## src/rtl/cmd_defs.sv

```systemverilog
// rtl/cmd_defs.sv - shared constants, opcodes and FSM state encoding for cmd_parser
package cmd_defs;

  localparam logic [7:0] SYNC_BYTE_DEFAULT = 8'hA5;

  localparam logic [7:0] OP_IDLE    = 8'h01;
  localparam logic [7:0] OP_COLLECT = 8'h02;
  localparam logic [7:0] OP_TX      = 8'h03;
  localparam logic [7:0] OP_RX      = 8'h04;
  localparam logic [7:0] OP_OFFSET  = 8'h05;
  localparam logic [7:0] OP_RESET   = 8'h06;

  typedef enum logic [2:0] {
    ST_HUNT   = 3'd0,
    ST_OP     = 3'd1,
    ST_ARG_HI = 3'd2,
    ST_ARG_LO = 3'd3,
    ST_CHK    = 3'd4
  } parser_state_e;

endpackage

```

## src/rtl/byte_timeout.sv

```systemverilog
// rtl/byte_timeout.sv - inter-byte gap counter used by cmd_parser when CMD_TIMEOUT_EN is defined
module byte_timeout #(
  parameter int CYCLES = 480000
) (
  input  logic clk,
  input  logic rst_n,
  input  logic clear,
  output logic expired
);

  localparam int CW = (CYCLES > 1) ? $clog2(CYCLES) : 1;

  logic [CW-1:0] count_q;
  logic [CW-1:0] count_d;

  // Count idle cycles; any clear request restarts the gap measurement
  always_comb begin
    count_d = clear ? '0 : count_q + CW'(1);
  end

  // Counter register
  always_ff @(posedge clk or negedge rst_n) begin
    if (!rst_n) count_q <= '0;
    else        count_q <= count_d;
  end

  assign expired = (count_q == CW'(CYCLES - 1));

endmodule

```

## src/rtl/cmd_parser.sv

```systemverilog
// rtl/cmd_parser.sv - frames UART bytes into checked commands; optional gap timeout via CMD_TIMEOUT_EN
module cmd_parser
  import cmd_defs::*;
#(
  parameter logic [7:0] SYNC_BYTE      = SYNC_BYTE_DEFAULT,
  parameter logic [7:0] OPCODE_MAX     = OP_RESET,
  parameter int         TIMEOUT_CYCLES = 480000
) (
  input  logic        CLK_48MHZ,
  input  logic        RESET_N,
  input  logic [7:0]  RX_DATA,
  input  logic        RX_VALID,
  output logic [7:0]  CMD,
  output logic [15:0] CMD_ARG,
  output logic        CMD_VALID,
  output logic        CMD_ERR,
  output logic [7:0]  ERR_COUNT
);

  parser_state_e state_q, state_d;

  logic [7:0]  op_q, op_d;
  logic [7:0]  arg_hi_q, arg_hi_d;
  logic [7:0]  arg_lo_q, arg_lo_d;
  logic [7:0]  chk_q, chk_d;
  logic [7:0]  cmd_q, cmd_d;
  logic [15:0] cmd_arg_q, cmd_arg_d;
  logic        cmd_valid_q, cmd_valid_d;
  logic        cmd_err_q, cmd_err_d;
  logic [7:0]  err_count_q, err_count_d;

  logic frame_good;
  logic timeout_fire;
  logic err_fire;

`ifdef CMD_TIMEOUT_EN
  logic timeout_expired;

  byte_timeout #(
    .CYCLES (TIMEOUT_CYCLES)
  ) u_byte_timeout (
    .clk     (CLK_48MHZ),
    .rst_n   (RESET_N),
    .clear   (RX_VALID || (state_q == ST_HUNT) || timeout_fire),
    .expired (timeout_expired)
  );

  // A byte arriving on the expiry cycle takes priority over the timeout
  assign timeout_fire = timeout_expired && !RX_VALID && (state_q != ST_HUNT);
`else
  logic unused_timeout_cfg;
  assign unused_timeout_cfg = (TIMEOUT_CYCLES != 0);
  assign timeout_fire       = 1'b0;
`endif

  assign frame_good = (RX_DATA == chk_q) && (op_q >= OP_IDLE) && (op_q <= OPCODE_MAX);

  // FSM state register
  always_ff @(posedge CLK_48MHZ or negedge RESET_N) begin
    if (!RESET_N) state_q <= ST_HUNT;
    else          state_q <= state_d;
  end

  // Next state: advance one field per received byte; SYNC mid-frame is plain data
  always_comb begin
    state_d = state_q;
    if (RX_VALID) begin
      case (state_q)
        ST_HUNT:   if (RX_DATA == SYNC_BYTE) state_d = ST_OP;
        ST_OP:     state_d = ST_ARG_HI;
        ST_ARG_HI: state_d = ST_ARG_LO;
        ST_ARG_LO: state_d = ST_CHK;
        ST_CHK:    state_d = ST_HUNT;
        default:   state_d = ST_HUNT;
      endcase
    end else if (timeout_fire) begin
      state_d = ST_HUNT;
    end
  end

  // Outputs and shadow registers: latch fields, accumulate checksum, judge the frame
  always_comb begin
    op_d        = op_q;
    arg_hi_d    = arg_hi_q;
    arg_lo_d    = arg_lo_q;
    chk_d       = chk_q;
    cmd_d       = cmd_q;
    cmd_arg_d   = cmd_arg_q;
    cmd_valid_d = 1'b0;
    err_fire    = timeout_fire;
    if (RX_VALID) begin
      case (state_q)
        ST_HUNT: begin
          if (RX_DATA == SYNC_BYTE) chk_d = 8'h00;
        end
        ST_OP: begin
          op_d  = RX_DATA;
          chk_d = chk_q ^ RX_DATA;
        end
        ST_ARG_HI: begin
          arg_hi_d = RX_DATA;
          chk_d    = chk_q ^ RX_DATA;
        end
        ST_ARG_LO: begin
          arg_lo_d = RX_DATA;
          chk_d    = chk_q ^ RX_DATA;
        end
        ST_CHK: begin
          if (frame_good) begin
            cmd_d       = op_q;
            cmd_arg_d   = {arg_hi_q, arg_lo_q};
            cmd_valid_d = 1'b1;
          end else begin
            err_fire = 1'b1;
          end
        end
        default: ;
      endcase
    end
    cmd_err_d   = err_fire;
    err_count_d = (err_fire && (err_count_q != 8'hFF)) ? err_count_q + 8'd1 : err_count_q;
  end

  // Datapath and output registers
  always_ff @(posedge CLK_48MHZ or negedge RESET_N) begin
    if (!RESET_N) begin
      op_q        <= 8'h00;
      arg_hi_q    <= 8'h00;
      arg_lo_q    <= 8'h00;
      chk_q       <= 8'h00;
      cmd_q       <= 8'h00;
      cmd_arg_q   <= 16'h0000;
      cmd_valid_q <= 1'b0;
      cmd_err_q   <= 1'b0;
      err_count_q <= 8'h00;
    end else begin
      op_q        <= op_d;
      arg_hi_q    <= arg_hi_d;
      arg_lo_q    <= arg_lo_d;
      chk_q       <= chk_d;
      cmd_q       <= cmd_d;
      cmd_arg_q   <= cmd_arg_d;
      cmd_valid_q <= cmd_valid_d;
      cmd_err_q   <= cmd_err_d;
      err_count_q <= err_count_d;
    end
  end

  assign CMD       = cmd_q;
  assign CMD_ARG   = cmd_arg_q;
  assign CMD_VALID = cmd_valid_q;
  assign CMD_ERR   = cmd_err_q;
  assign ERR_COUNT = err_count_q;

endmodule

```

## config.mk

```make
export PLATFORM = asap7
export DESIGN_NAME = cmd_parser
export DESIGN_NICKNAME = d
export VERILOG_FILES = /design/src/rtl/cmd_defs.sv /design/src/rtl/byte_timeout.sv /design/src/rtl/cmd_parser.sv
export SDC_FILE = /design/constraint.sdc
export NUM_CORES = 1
export LEC_CHECK = 0
export BUFFER_PORTS_ARGS = -buffer_cell BUFx4_ASAP7_75t_R
export CORE_AREA = 1 1 10.4 10.6
export CORNER = BC
export CTS_CLUSTER_DIAMETER = 30
export DETAILED_ROUTE_END_ITERATION = 16
export DIE_AREA = 0 0 11.4 11.6
export GPL_ROUTABILITY_DRIVEN = 0
export GPL_TIMING_DRIVEN = 0
export PLACE_DENSITY = 0.86
export SYNTH_ARGS = -nofsm -noshare
export SYNTH_HDL_FRONTEND = slang
export SYNTH_SLANG_ARGS = --single-unit
```

## constraint.sdc

```tcl
# times in ps, capacitances in fF
create_clock -name CLK_48MHZ -period 270 [get_ports CLK_48MHZ]
set_input_delay 40.5 -clock CLK_48MHZ [delete_from_list [all_inputs] [get_ports CLK_48MHZ]]
set_output_delay 40.5 -clock CLK_48MHZ [all_outputs]
set_load 2 [all_outputs]
```

# Yosys cells after proc, flatten, opt, wreduce, memory -nomap -nowiden
# Index checks and enable logic that the tools add are counted.
# W data, S select, Z words.
totals:
  ff_bits: 69
  input_bits: 11
  out_inout_bits: 34
  elab_cells: 45
op_classes:
  n_addsub: 1
  order_cmp: 2
  eq_ne: 8
  n_mux: 11
  n_bitwise: 1
  reduce_logical: 12
ops:
  columns: ["op", "n"]
  rows:
  - ["$pmux W8 S2", 1]
  - ["$pmux W3 S4", 1]
  - ["$add A8 B1 Y8 const B", 1]
  - ["$eq A8 B8 Y1", 1]
  - ["$eq A8 B8 Y1 const B", 1]
  - ["$ge A8 B1 Y1 const B", 1]
  - ["$le A8 B3 Y1 const B", 1]
  - ["$mux W8", 1]
  - ["$ne A8 B8 Y1 const B", 1]
  - ["$reduce_and A2 Y1", 4]
  - ["$xor A8 B8 Y8", 1]
  - ["$eq A3 B2 Y1 const B", 2]
  - ["$mux W1", 6]
  - ["$mux W3", 2]
  - ["$reduce_and A3 Y1", 2]
  - ["$eq A3 B1 Y1 const B", 1]
  - ["$eq A3 B3 Y1 const B", 1]
  - ["$logic_and A1 B1 Y1", 3]
  - ["$logic_not A3 Y1", 1]
  - ["$reduce_or A3 Y1", 1]
  - ["$ne A2 B2 Y1 const B", 1]
  - ["$reduce_bool A2 Y1", 1]

# Logic depth before layout (Yosys ltp)
# Gate-level depths: netlist of the first run.
logic_depth:
  word_depth: 7
  depth_mapped: 8
  depth_no_buf: 5

# Worst setup path after synthesis of the first run
# OpenSTA, ideal clock, no wires.
synth_timing:
  kind: "reg-to-reg"
  startpoint: "register op_q[2]"
  endpoint: "register cmd_arg_q[10] (netlist: CMD_ARG[10])"
  setup_time_ps: 14.6
  arrival_time_ps: 181.5
  path_slack_ps: 73.8
  path_stages_with_launch: 8
  n_path_buf: 2
  path_cell_list: "DFFASRHQNx1 AND3x1 OR4x1 OR4x1 BUFx6f BUFx12f NAND2x1 OA21x2"
synth_between:
  elab_chain_len: 4
  elab_cells_between_ends: 5
  classes_between: "order compare: 2; reduce/logical: 3"
synth_lines:
  columns: ["element", "line_no", "text"]
  rows:
  - ["from (decl)", "cmd_parser.sv:22", "logic [7:0] op_q, op_d;"]
  - ["from (signal assigned)", "cmd_parser.sv:137", "op_q <= op_d;"]
  - ["$ge A8 B1 Y1", "cmd_parser.sv:56", "assign frame_good = (RX_DATA == chk_q) && (op_q >= OP_IDLE) && (op_q <= OPCODE_MAX);"]
  - ["$logic_and A1 B1 Y1", "cmd_parser.sv:56", null]
  - ["$logic_and A1 B1 Y1 *", "cmd_parser.sv:56", null]
  - ["$reduce_and A3 Y1 (no source line) *", null, null]
  - ["to (signal assigned)", "cmd_parser.sv:142", "cmd_arg_q <= cmd_arg_d;"]
  - ["to (decl)", "cmd_parser.sv:27", "logic [15:0] cmd_arg_q, cmd_arg_d;"]
# Every way passes the cells marked *; elsewhere a longest branch is shown, timed or not.
# A chain may end at the register's enable or synchronous reset.

# Final worst setup path of the first run
layout_timing:
  startpoint: "register op_q[2]"
  endpoint: "register cmd_arg_q[15] (netlist: CMD_ARG[15])"
# Same word-level chain as after synthesis.

==> results.md, run 1 <==
* Die ar. at 132 µm²
* Initial DRC count at 104
* Dominant cell type by area after synthesis: DFFASRHQNx1
* Fraction of layout cells with a size suffix above 1 at 0.270
* CP max stage cell: DFFASRHQNx1
* Startpoint types: flip-flop
* Worst skew pair latency at 47 ps
* DRC at 0
* Register area share after synthesis at 0.530
* Max-cap viol count at 0
* HP Class: primary input to async pin
* Final core occ at 0.685
* Period utilisation layout at 0.797
* Setup Crit Path Kind: flip-flop to flip-flop
* Syn_area_per_cell at 0.154 µm²
* Final worst path period need at 215 ps
* Max-slew headroom at 0.543
* IO Pins at 45
* Crit Path Max Fanout at 10
* Die height at 11.6 µm
* Slack of the critical path at 54.9 ps
* # Post-CTS Setup Buffers at 0
* Final hold violation count at 0
* Yosys top cell area share at 0.530
* Placement Setup Slack at 55.3 ps
* Synth top area cells: DFFASRHQNx1, NOR2x1, AOI21x1
* Async SR Flop Fraction at 1.00
* Clk sinks at 69
* Commonest cells post-synth: DFFASRHQNx1, INVx1, NOR2x1
* Vias in the first global route at 2951
* Max VDD drop at 0.00602 V
* Post-synthesis instance area at 49.4 µm²
* CTS max path bufs at 2
* Yosys warning count at 1
* Total power at 1380 µW
* Setup TNS at 0 ps
* Max Clk Rate at 4650 MHz
* Cts hold-fix bufs at 1
* Pwr Density at 22900 nW/µm²
* CTS Buf Count at 9
* Worst-path clk slew at 29 ps
* Initial Util at 0.559
* WL/cell at 1.53 µm
* WP data required at 301 ps
* Synth Flop Type: DFFASRHQNx1
* Port Buf Inserts at 42
* DRT Pass-1 Iters at 3
* Max stage delay on crit path at 60 ps
* FF+latch count, synth at 69
* Post-DRT Antenna Nets at 0
* Via density per instance at 5.96
* RSZ-0062 raised after global routing: no
* Worst-Margin Slew at 146 ps
* # resized after CTS at 0
* Global-route wire length before repair at 1.35 mm
* DIE WIDTH at 11.4 µm
* Routed wire length at 794 µm
* Endpoints failing setup at 0
* Number of distinct library cells after synthesis at 28
* GRT overflow at 0
* Ant. Diodes at 0
* Cells after synthesis at 321
* Site Rows at 35
* CP most frequent cell: OR4x1
* Top-count cell post-synth: DFFASRHQNx1
* Setup Skew at 5.20 ps
* Critical Path End Type: flip-flop
* Worst-path cell chain: AND3x1, OR4x1, OR4x1, BUFx6f, BUFx12f, AND2x4, AOI21x1
* DR vias at 3087
* Area grow syn2layout at 22.4%
* Dpl hpwl at 575 µm
* Largest net degree at the start of global routing at 70
* Status: completed
* Slew Limit Fails at 0
* CTS tree: done
* Clock Root Buffer: BUFx2
* Crit path DAT at 246 ps
* Total leakage power at 0.0357 µW
* NumNets Final at 454
* Core ar. at 88.3 µm²
* Total global-route track usage at 0.0780
* H-tree Lvls at 3
sequential cells by signal (all words and copies together) (netlist names):
signal     count
arg_hi_q       8
chk_q          8
op_q           8
CMD_VALID      1
CMD_ERR        1
state_q        3
CMD_ARG       16
arg_lo_q       8
CMD            8
ERR_COUNT      8
power breakdown:
group	internal, µW	switching, µW
logic	264	239
clock network	93.4	154
registers	517	117
total	875	510
layout by cell type, fill, tap and decap left out:
master / count
TIEHIx1: 69
INVx5: 4
BUFx4: 42
NOR2x1: 29
INVx3: 1
BUFx3: 5
NOR3x1: 1
AND3x1: 12
NAND2x1: 12
OA21x2: 13
DFFASRHQNx1: 69
CKINVDCx5p33: 1
XOR2x2: 2
AND5x1: 3
BUFx2: 18
NAND3x1: 2
OR4x1: 6
AND2x2: 12
AOI21x1: 21
XNOR2x1: 6
AND2x4: 13
OR2x2: 1
OR5x1: 1
AO21x1: 24
OR3x1: 12
BUFx8: 2
BUFx12f: 3
XNOR2x2: 3
OAI21x1: 2
AND4x1: 6
BUFx6f: 1
INVx1: 52
area by class of cell:
class / instances / area, µm²
tie cells: 69 / 3.02
plain buffers: 17 / 1.95
well taps: 70 / 2.04
repair buffers: 43 / 4.36
multi-input cells: 181 / 18.9
flip-flops and latches: 69 / 26.2
inverters: 53 / 2.38
clock inverters: 5 / 0.700
clock buffers: 11 / 1.01
fillers: 457 / 27.8
worst max-delay path: cells and delay by family, from the launching register on:
family / cells / cell delay [ps]
simple gates: 4 / 93
flops: 1 / 60
buf+inv: 2 / 36
compound gates: 1 / 8
logic make-up (layout without fill, tap and decap cells):
logic type                after synthesis  after routing  share of synthesized area
and+or+nand+nor                       110            110                      0.221
buffers and inverters                  70            129                     0.0877
DFF                                    69             69                      0.530
AOI/OAI and AO/OA                      60             60                      0.124
xor gates and xnor gates               11             11                     0.0375
other                                   1             69                   0.000886
metrics by stage:
stage / cell area [µm²] / hold slack, ps / cells
CTS: 60.5 / 10.3 / 518
detailed placement: 58.7 / 40.6 / 501
finish: 60.5 / 11.5 / 518
global route: 60.5 / 8.96 / 518
floorplan: 52.4 / 23.6 / 389
global placement: 58.7 / 40.4 / 501
final timing paths:
kind / slack (ps) / start / cells after the start / to
worst max-delay path: 55 / op_q[2] / 7 / CMD_ARG[15]
worst min-delay path: 12 / RESET_N / 1 / chk_q[4]
worst max register to register: 55 / op_q[2] / 7 / CMD_ARG[15]
worst min register to register: 36 / arg_lo_q[7] / 1 / CMD_ARG[7]
max in group asynchronous: 219 / RESET_N / 1 / CMD[3]
min in group CLK_48MHZ: 12 / RX_VALID / 3 / state_q[2]
routing by layer:
| metal | track usage | share of wire | wire length (µm) | up-vias |
|---|---|---|---|---|
| M4 | 0.0148 | 0.081 | 64 | 37 |
| M1 | - | - | - | 1184 |
| M6 | 0 | 0 | 0 | 0 |
| M2 | 0.176 | 0.36 | 287 | 1702 |
| M7 | 0 | 0 | 0 | - |
| M3 | 0.161 | 0.51 | 406 | 164 |
| M5 | 0.0312 | 0.044 | 35 | 0 |
(Power assumes the default switching activity.)
==> run 2: changes to the inputs <==
clock period = 220 ps   (was 270 ps; I/O delays follow)
==> run 2 against run 1 <==
Compared with the run above:
- clock skew rose by 0.067 ps
- global-route usage did not move
- clock power grew 23%
- sequential share of layout area shrank 0.062 points
- utilization increased by 0.099 points
- critical path type unchanged
==> results.md, run 2 (synthesized netlist as in run 1, its figures left out) <==
* Site Rows at 35 (unchanged)
* Setup TNS at 0 ps (unchanged)
* Period utilisation layout at 0.980 (+0.183)
* Total leakage power at 0.0358 µW (+0.21%)
* Max reg flops at 16 (unchanged)
* Slew Limit Fails at 0 (unchanged)
* Post-DRT Antenna Nets at 0 (unchanged)
* CTS tree: done
* Startpoint types: flip-flop
* WP data required at 251 ps (-50 ps)
* Worst skew pair latency at 47 ps (about the same)
* Die ar. at 132 µm² (unchanged)
* Port Buf Inserts at 42 (unchanged)
* DRC at 0 (unchanged)
* M4 Wirelength at 63 µm (-1.6%)
* Setup Skew at 5.27 ps (+0.0673 ps)
* M3 Wirelength at 409 µm (+0.74%)
* CTS max path bufs at 2 (unchanged)
* Routed length on M2 at 286 µm (-0.35%)
* DRT Pass-1 Iters at 3 (unchanged)
* Initial DRC count at 90 (-13%)
* Design area at 60.6 µm² (+0.14%)
* Final worst path period need at 216 ps (+0.460 ps)
* Clock Root Buffer: BUFx2
* Crit path DAT at 247 ps (about the same)
* Die height at 11.6 µm (unchanged)
* RSZ-0062 raised after global routing: no
* DR vias at 3100 (+0.42%)
* GRT overflow at 0 (unchanged)
* Fraction of layout cells with a size suffix above 1 at 0.272 (+0.00163)
* Max Clk Rate at 4640 MHz (-0.21%)
* Routed wire length at 795 µm (+0.13%)
* Final hold violation count at 0 (unchanged)
* Endpoints failing setup at 0 (unchanged)
* Status: completed
* Worst-path clk slew at 29 ps (about the same)
* Area grow syn2layout at 22.6%
* Crit Path Max Fanout at 10 (unchanged)
* Vias in the first global route at 2951 (unchanged)
* Ant. Diodes at 0 (unchanged)
* Max VDD drop at 0.00740 V (+23%)
* Global-route wire length before repair at 1.35 mm (unchanged)
* IO Pins at 45 (unchanged)
* Critical Path End Type: flip-flop
* Most frequent cells in the layout: DFFASRHQNx1, TIEHIx1, INVx1, BUFx4, NOR2x1
* Largest net degree at the start of global routing at 70 (unchanged)
* NumNets Final at 455 (+0.22%)
* Max-cap viol count at 0 (unchanged)
* Setup Crit Path Kind: flip-flop to flip-flop
* CTS Buf Count at 9 (unchanged)
* WL/cell at 1.53 µm (about the same)
* Pwr Density at 28100 nW/µm² (+23%)
* DIE WIDTH at 11.4 µm (unchanged)
* Max-slew headroom at 0.547 (+0.00367)
* Clk sinks at 69 (unchanged)
* Via density per instance at 5.97 (+0.23%)
* Dpl cell area at 58.7 µm² (unchanged)
* HP Class: primary input to flip-flop
* Worst-Margin Slew at 145 ps (-1.18 ps)
* H-tree Lvls at 3 (unchanged)
* Total global-route track usage at 0.0780 (unchanged)
* Initial Util at 0.559 (unchanged)
* Dpl hpwl at 575 µm (unchanged)
* Core ar. at 88.3 µm² (unchanged)
-- run 2: cell count changes in the layout (fill, tap and decap cells not counted), sizes merged --
cell	previous run	this run
BUF	71	72
-- run 2: area by class of cell --
class / count / area [µm²]
Timing Repair Buffer: 44 / 4.45
Sequential cell: 69 / 26.2
Fill cell: 457 / 27.7
Tie cell: 69 / 3.02
Buffer: 17 / 1.95
Multi-Input combinational cell: 181 / 18.9
Inverter: 53 / 2.38
Clock buffer: 11 / 1.01
Tap cell: 70 / 2.04
Clock inverter: 5 / 0.700
-- run 2: worst max-delay path, cell delays in order (launching register included) --
cell         delay [ps]
DFFASRHQNx1          60
AND3x1               20
OR4x1                29
OR4x1                30
BUFx6f               18
BUFx12f              18
AND2x4               14
AOI21x1               8
-- run 2: metrics by stage --
stage / total power, µW / worst slack (ps) / std cells / utilization / hold WS, ps
global placement: 1390 / 13.0 / 501 / 0.665 / 40.4
global route: 1760 / 1.24 / 519 / 0.686 / 1.46
floorplan: 1290 / 23.8 / 389 / - / 16.1
CTS: 1700 / 6.56 / 518 / 0.685 / 2.84
finish: 1700 / 4.39 / 519 / 0.686 / 4.23
detailed placement: 1410 / 12.3 / 501 / 0.665 / 40.6
-- run 2: path summary, 6_finish.rpt --
check	startpoint	end	slack, ps	depth (start not counted)
worst max-delay path	op_q[1]	CMD_ARG[15]	4	7
worst min-delay path	RX_DATA[3]	arg_lo_q[3]	4	2
worst max register to register	op_q[1]	CMD_ARG[15]	4	7
worst min register to register	arg_lo_q[7]	CMD_ARG[7]	36	1
max in group asynchronous	RESET_N	CMD[3]	177	1
min in group asynchronous	RESET_N	chk_q[4]	4	1
-- run 2: metal layers --
| layer | GRT usage | part of all wire | vias up |
|---|---|---|---|
| M1 | - | - | 1185 |
| M2 | 0.176 | 0.36 | 1714 |
| M3 | 0.161 | 0.51 | 164 |
| M4 | 0.0148 | 0.079 | 37 |
| M5 | 0.0312 | 0.044 | 0 |
| M6 | 0 | 0 | 0 |
| M7 | 0 | 0 | - |
-- run 2: report_power, final --
part | internal [µW] | switching, µW
Combinational | 328 | 296
Sequential | 635 | 143
Clock | 115 | 188
Total | 1080 | 627
-- run 2: timing repair --
action | 4_1_cts | 5_1_grt
hold endpoints to repair | 1 | 0
setup buffers | 0 | 1
hold buffers | 1 | 0
resized for setup | 0 | 0
setup endpoints to repair | 0 | 1
==> run 3: changes to the inputs <==
CAP_MARGIN = 20   (was not set)
SETUP_SLACK_MARGIN = 15.0   (was not set)
==> run 3 against run 2 <==
Compared with the run above:
- the flow now finishes with violations (hold timing)
- global-route usage is 0.24 points higher
- non-clock buffer count up 9
- combinational power rose by 5.8%
- hold slack got worse by 13 ps
- fmax is 4.9% higher
- final cell count rose by 1.7%
- clock power hardly changed
- via count up 2.3%
- clock-buffer cell count unchanged
- wire length grew 3.3%
- register-to-register slack gained 10 ps
- sequential share of layout area decreased by 0.86 points
- largest power group unchanged
==> results.md, run 3 (synthesized netlist as in run 1, its figures left out) <==
* Status: finished, violations left
* Violations in the final reports: hold timing
* Slew Limit Fails at 0 (unchanged)
* Setup TNS at 0 ps (unchanged)
* Worst-path clk slew at 28 ps (about the same)
* Post-DRT Antenna Nets at 0 (unchanged)
* CTS Buf Count at 9 (unchanged)
* Max-slew headroom at 0.326 (-0.221)
* H-tree Lvls at 3 (unchanged)
* Fill count at 442 (-3.3%)
* Start point of the critical path: op_q[1]
* NumNets Final at 464 (+2.0%)
* WP data required at 255 ps (+3 ps)
* DIE WIDTH at 11.4 µm (unchanged)
* Ant. Diodes at 0 (unchanged)
* Core ar. at 88.3 µm² (unchanged)
* Most frequent cells in the layout: DFFASRHQNx1, TIEHIx1, INVx1, BUFx4, NOR2x1
* Clk sinks at 69 (unchanged)
* RSZ-0062 raised after global routing: yes
* Max Clk Rate at 4860 MHz (+4.9%)
* Dpl hpwl at 575 µm (unchanged)
* Via density per instance at 6.01 (+0.58%)
* Die ar. at 132 µm² (unchanged)
* Worst-path cell chain: NOR3x1, OR4x1, OR4x1, BUFx6f, BUFx12f, NAND2x1, OA21x2
* Critical Path End Type: flip-flop
* R2R Path End: CMD_ARG[10]
* CP most frequent cell: OR4x1
* Total global-route track usage at 0.0804 (+0.00244)
* Area grow syn2layout at 25.1%
* Vias in the first global route at 3005 (+1.8%)
* Fraction of layout cells with a size suffix above 1 at 0.288 (+0.0165)
* Worst skew pair latency at 46 ps (about the same)
* CTS tree: done
* RR Startpoint: op_q[1]
* HP Class: primary input to async pin
* GRT overflow at 0 (unchanged)
* IO Pins at 45 (unchanged)
* Max reg flops at 16 (unchanged)
* DRT Pass-1 Iters at 3 (unchanged)
* Pwr Density at 28100 nW/µm² (-0.16%)
* Site Rows at 35 (unchanged)
* Period utilisation layout at 0.934 (-0.0455)
* Startpoint types: flip-flop
* CP max stage cell: DFFASRHQNx1
* Max-cap viol count at 0 (unchanged)
* Crit Path Max Fanout at 7 (-3)
* Hold slack at -9.19 ps (-13.4 ps)
* Total leakage power at 0.0376 µW (+5.2%)
* WL/cell at 1.55 µm (+1.5%)
* Die height at 11.6 µm (unchanged)
* Clock Root Buffer: BUFx2
* Final hold violation count at 6 (+6)
* Setup Skew at 4.96 ps (-0.316 ps)
* Largest net degree at the start of global routing at 70 (unchanged)
* Setup Crit Path Kind: flip-flop to flip-flop
* CP Capture Point: CMD_ARG[10]
* Worst r2r path cells at 7 (unchanged)
* Max VDD drop at 0.00741 V (+0.17%)
* Initial DRC count at 75 (-17%)
* Endpoints failing setup at 0 (unchanged)
* Global-route wire length before repair at 1.40 mm (+3.1%)
* Crit path DAT at 240 ps (-7 ps)
* DR vias at 3172 (+2.3%)
* Worst-Margin Slew at 216 ps (+70.6 ps)
* Reg-to-reg setup timing slack at 14 ps (+10 ps)
* Final worst path period need at 206 ps (-10.0 ps)
* CTS max path bufs at 2 (unchanged)
* Total power at 1740 µW (+1.9%)
* Port Buf Inserts at 42 (unchanged)
* Routed wire length at 821 µm (+3.3%)
* DRC at 0 (unchanged)
* Initial Util at 0.559 (unchanged)
* Max stage delay on crit path at 57 ps (-3 ps)
[run 3: through the flow]
stage          instance area [µm²]  hold slack (ps)   util  std cells  setup slack [ps]
2_1_floorplan                 52.4             16.1      -        389              23.8
3_3_place_gp                  58.7             40.4  0.665        501              13.0
3_5_place_dp                  58.7             40.6  0.665        501              12.3
4_1_cts                       61.4             2.84  0.696        527              15.4
5_1_grt                       61.8             1.29  0.700        528              10.4
6_report                      61.8            -9.19  0.700        528              14.4
[run 3: where the power goes]
part / total (µW) / switching [µW] / internal, µW / leakage [µW]
Sequential: 772 / 137 / 635 / 0.00825
Clock: 304 / 189 / 115 / 0.00108
Combinational: 660 / 309 / 351 / 0.0283
[run 3: how the worst min path moves through the flow]
stage	slack (ps)	depth (start not counted)	from	endpoint
CTS	3	2	RX_DATA[3]	arg_hi_q[3]
global route	1	2	RX_DATA[3]	arg_hi_q[3]
floorplan	16	0	RESET_N	CMD[0]
detailed placement	41	1	arg_lo_q[6]	CMD_ARG[6]
global placement	40	1	arg_lo_q[3]	CMD_ARG[3]
finish	-9	1	RESET_N	chk_q[3]
[run 3: area by class of cell]
cell class              count  area, µm²  area share
clock inverters             5      0.700      0.0113
well taps                  70       2.04      0.0330
repair buffers             53       5.35      0.0866
multi-input cells         181       19.1       0.309
clock buffers              11       1.01      0.0163
inverters                  53       2.38      0.0385
flip-flops and latches     69       26.2       0.423
plain buffers              17       2.04      0.0330
tie cells                  69       3.02      0.0489
[run 3: repair_timing]
item	CTS	global route
gates resized for setup	4	6
pin swaps	3	3
setup endpoints to repair	18	22
hold buffers	1	0
setup buffers	8	1
endpoints found under the hold margin	1	0
cloned	1	0
[run 3: worst max-delay path: cells and delay by family (launching register included)]
kind | cells | cell delay (ps)
simple gates | 4 | 83
flops | 1 | 57
buf+inv | 2 | 35
compound gates | 1 | 17
[run 3: per-layer routing]
metal	track usage	wire, µm	up-vias
M2	0.181	288	1761
M6	0	0	0
M7	0	0	-
M1	-	-	1204
M5	0.0312	35	0
M4	0.0154	62	37
M3	0.167	435	170
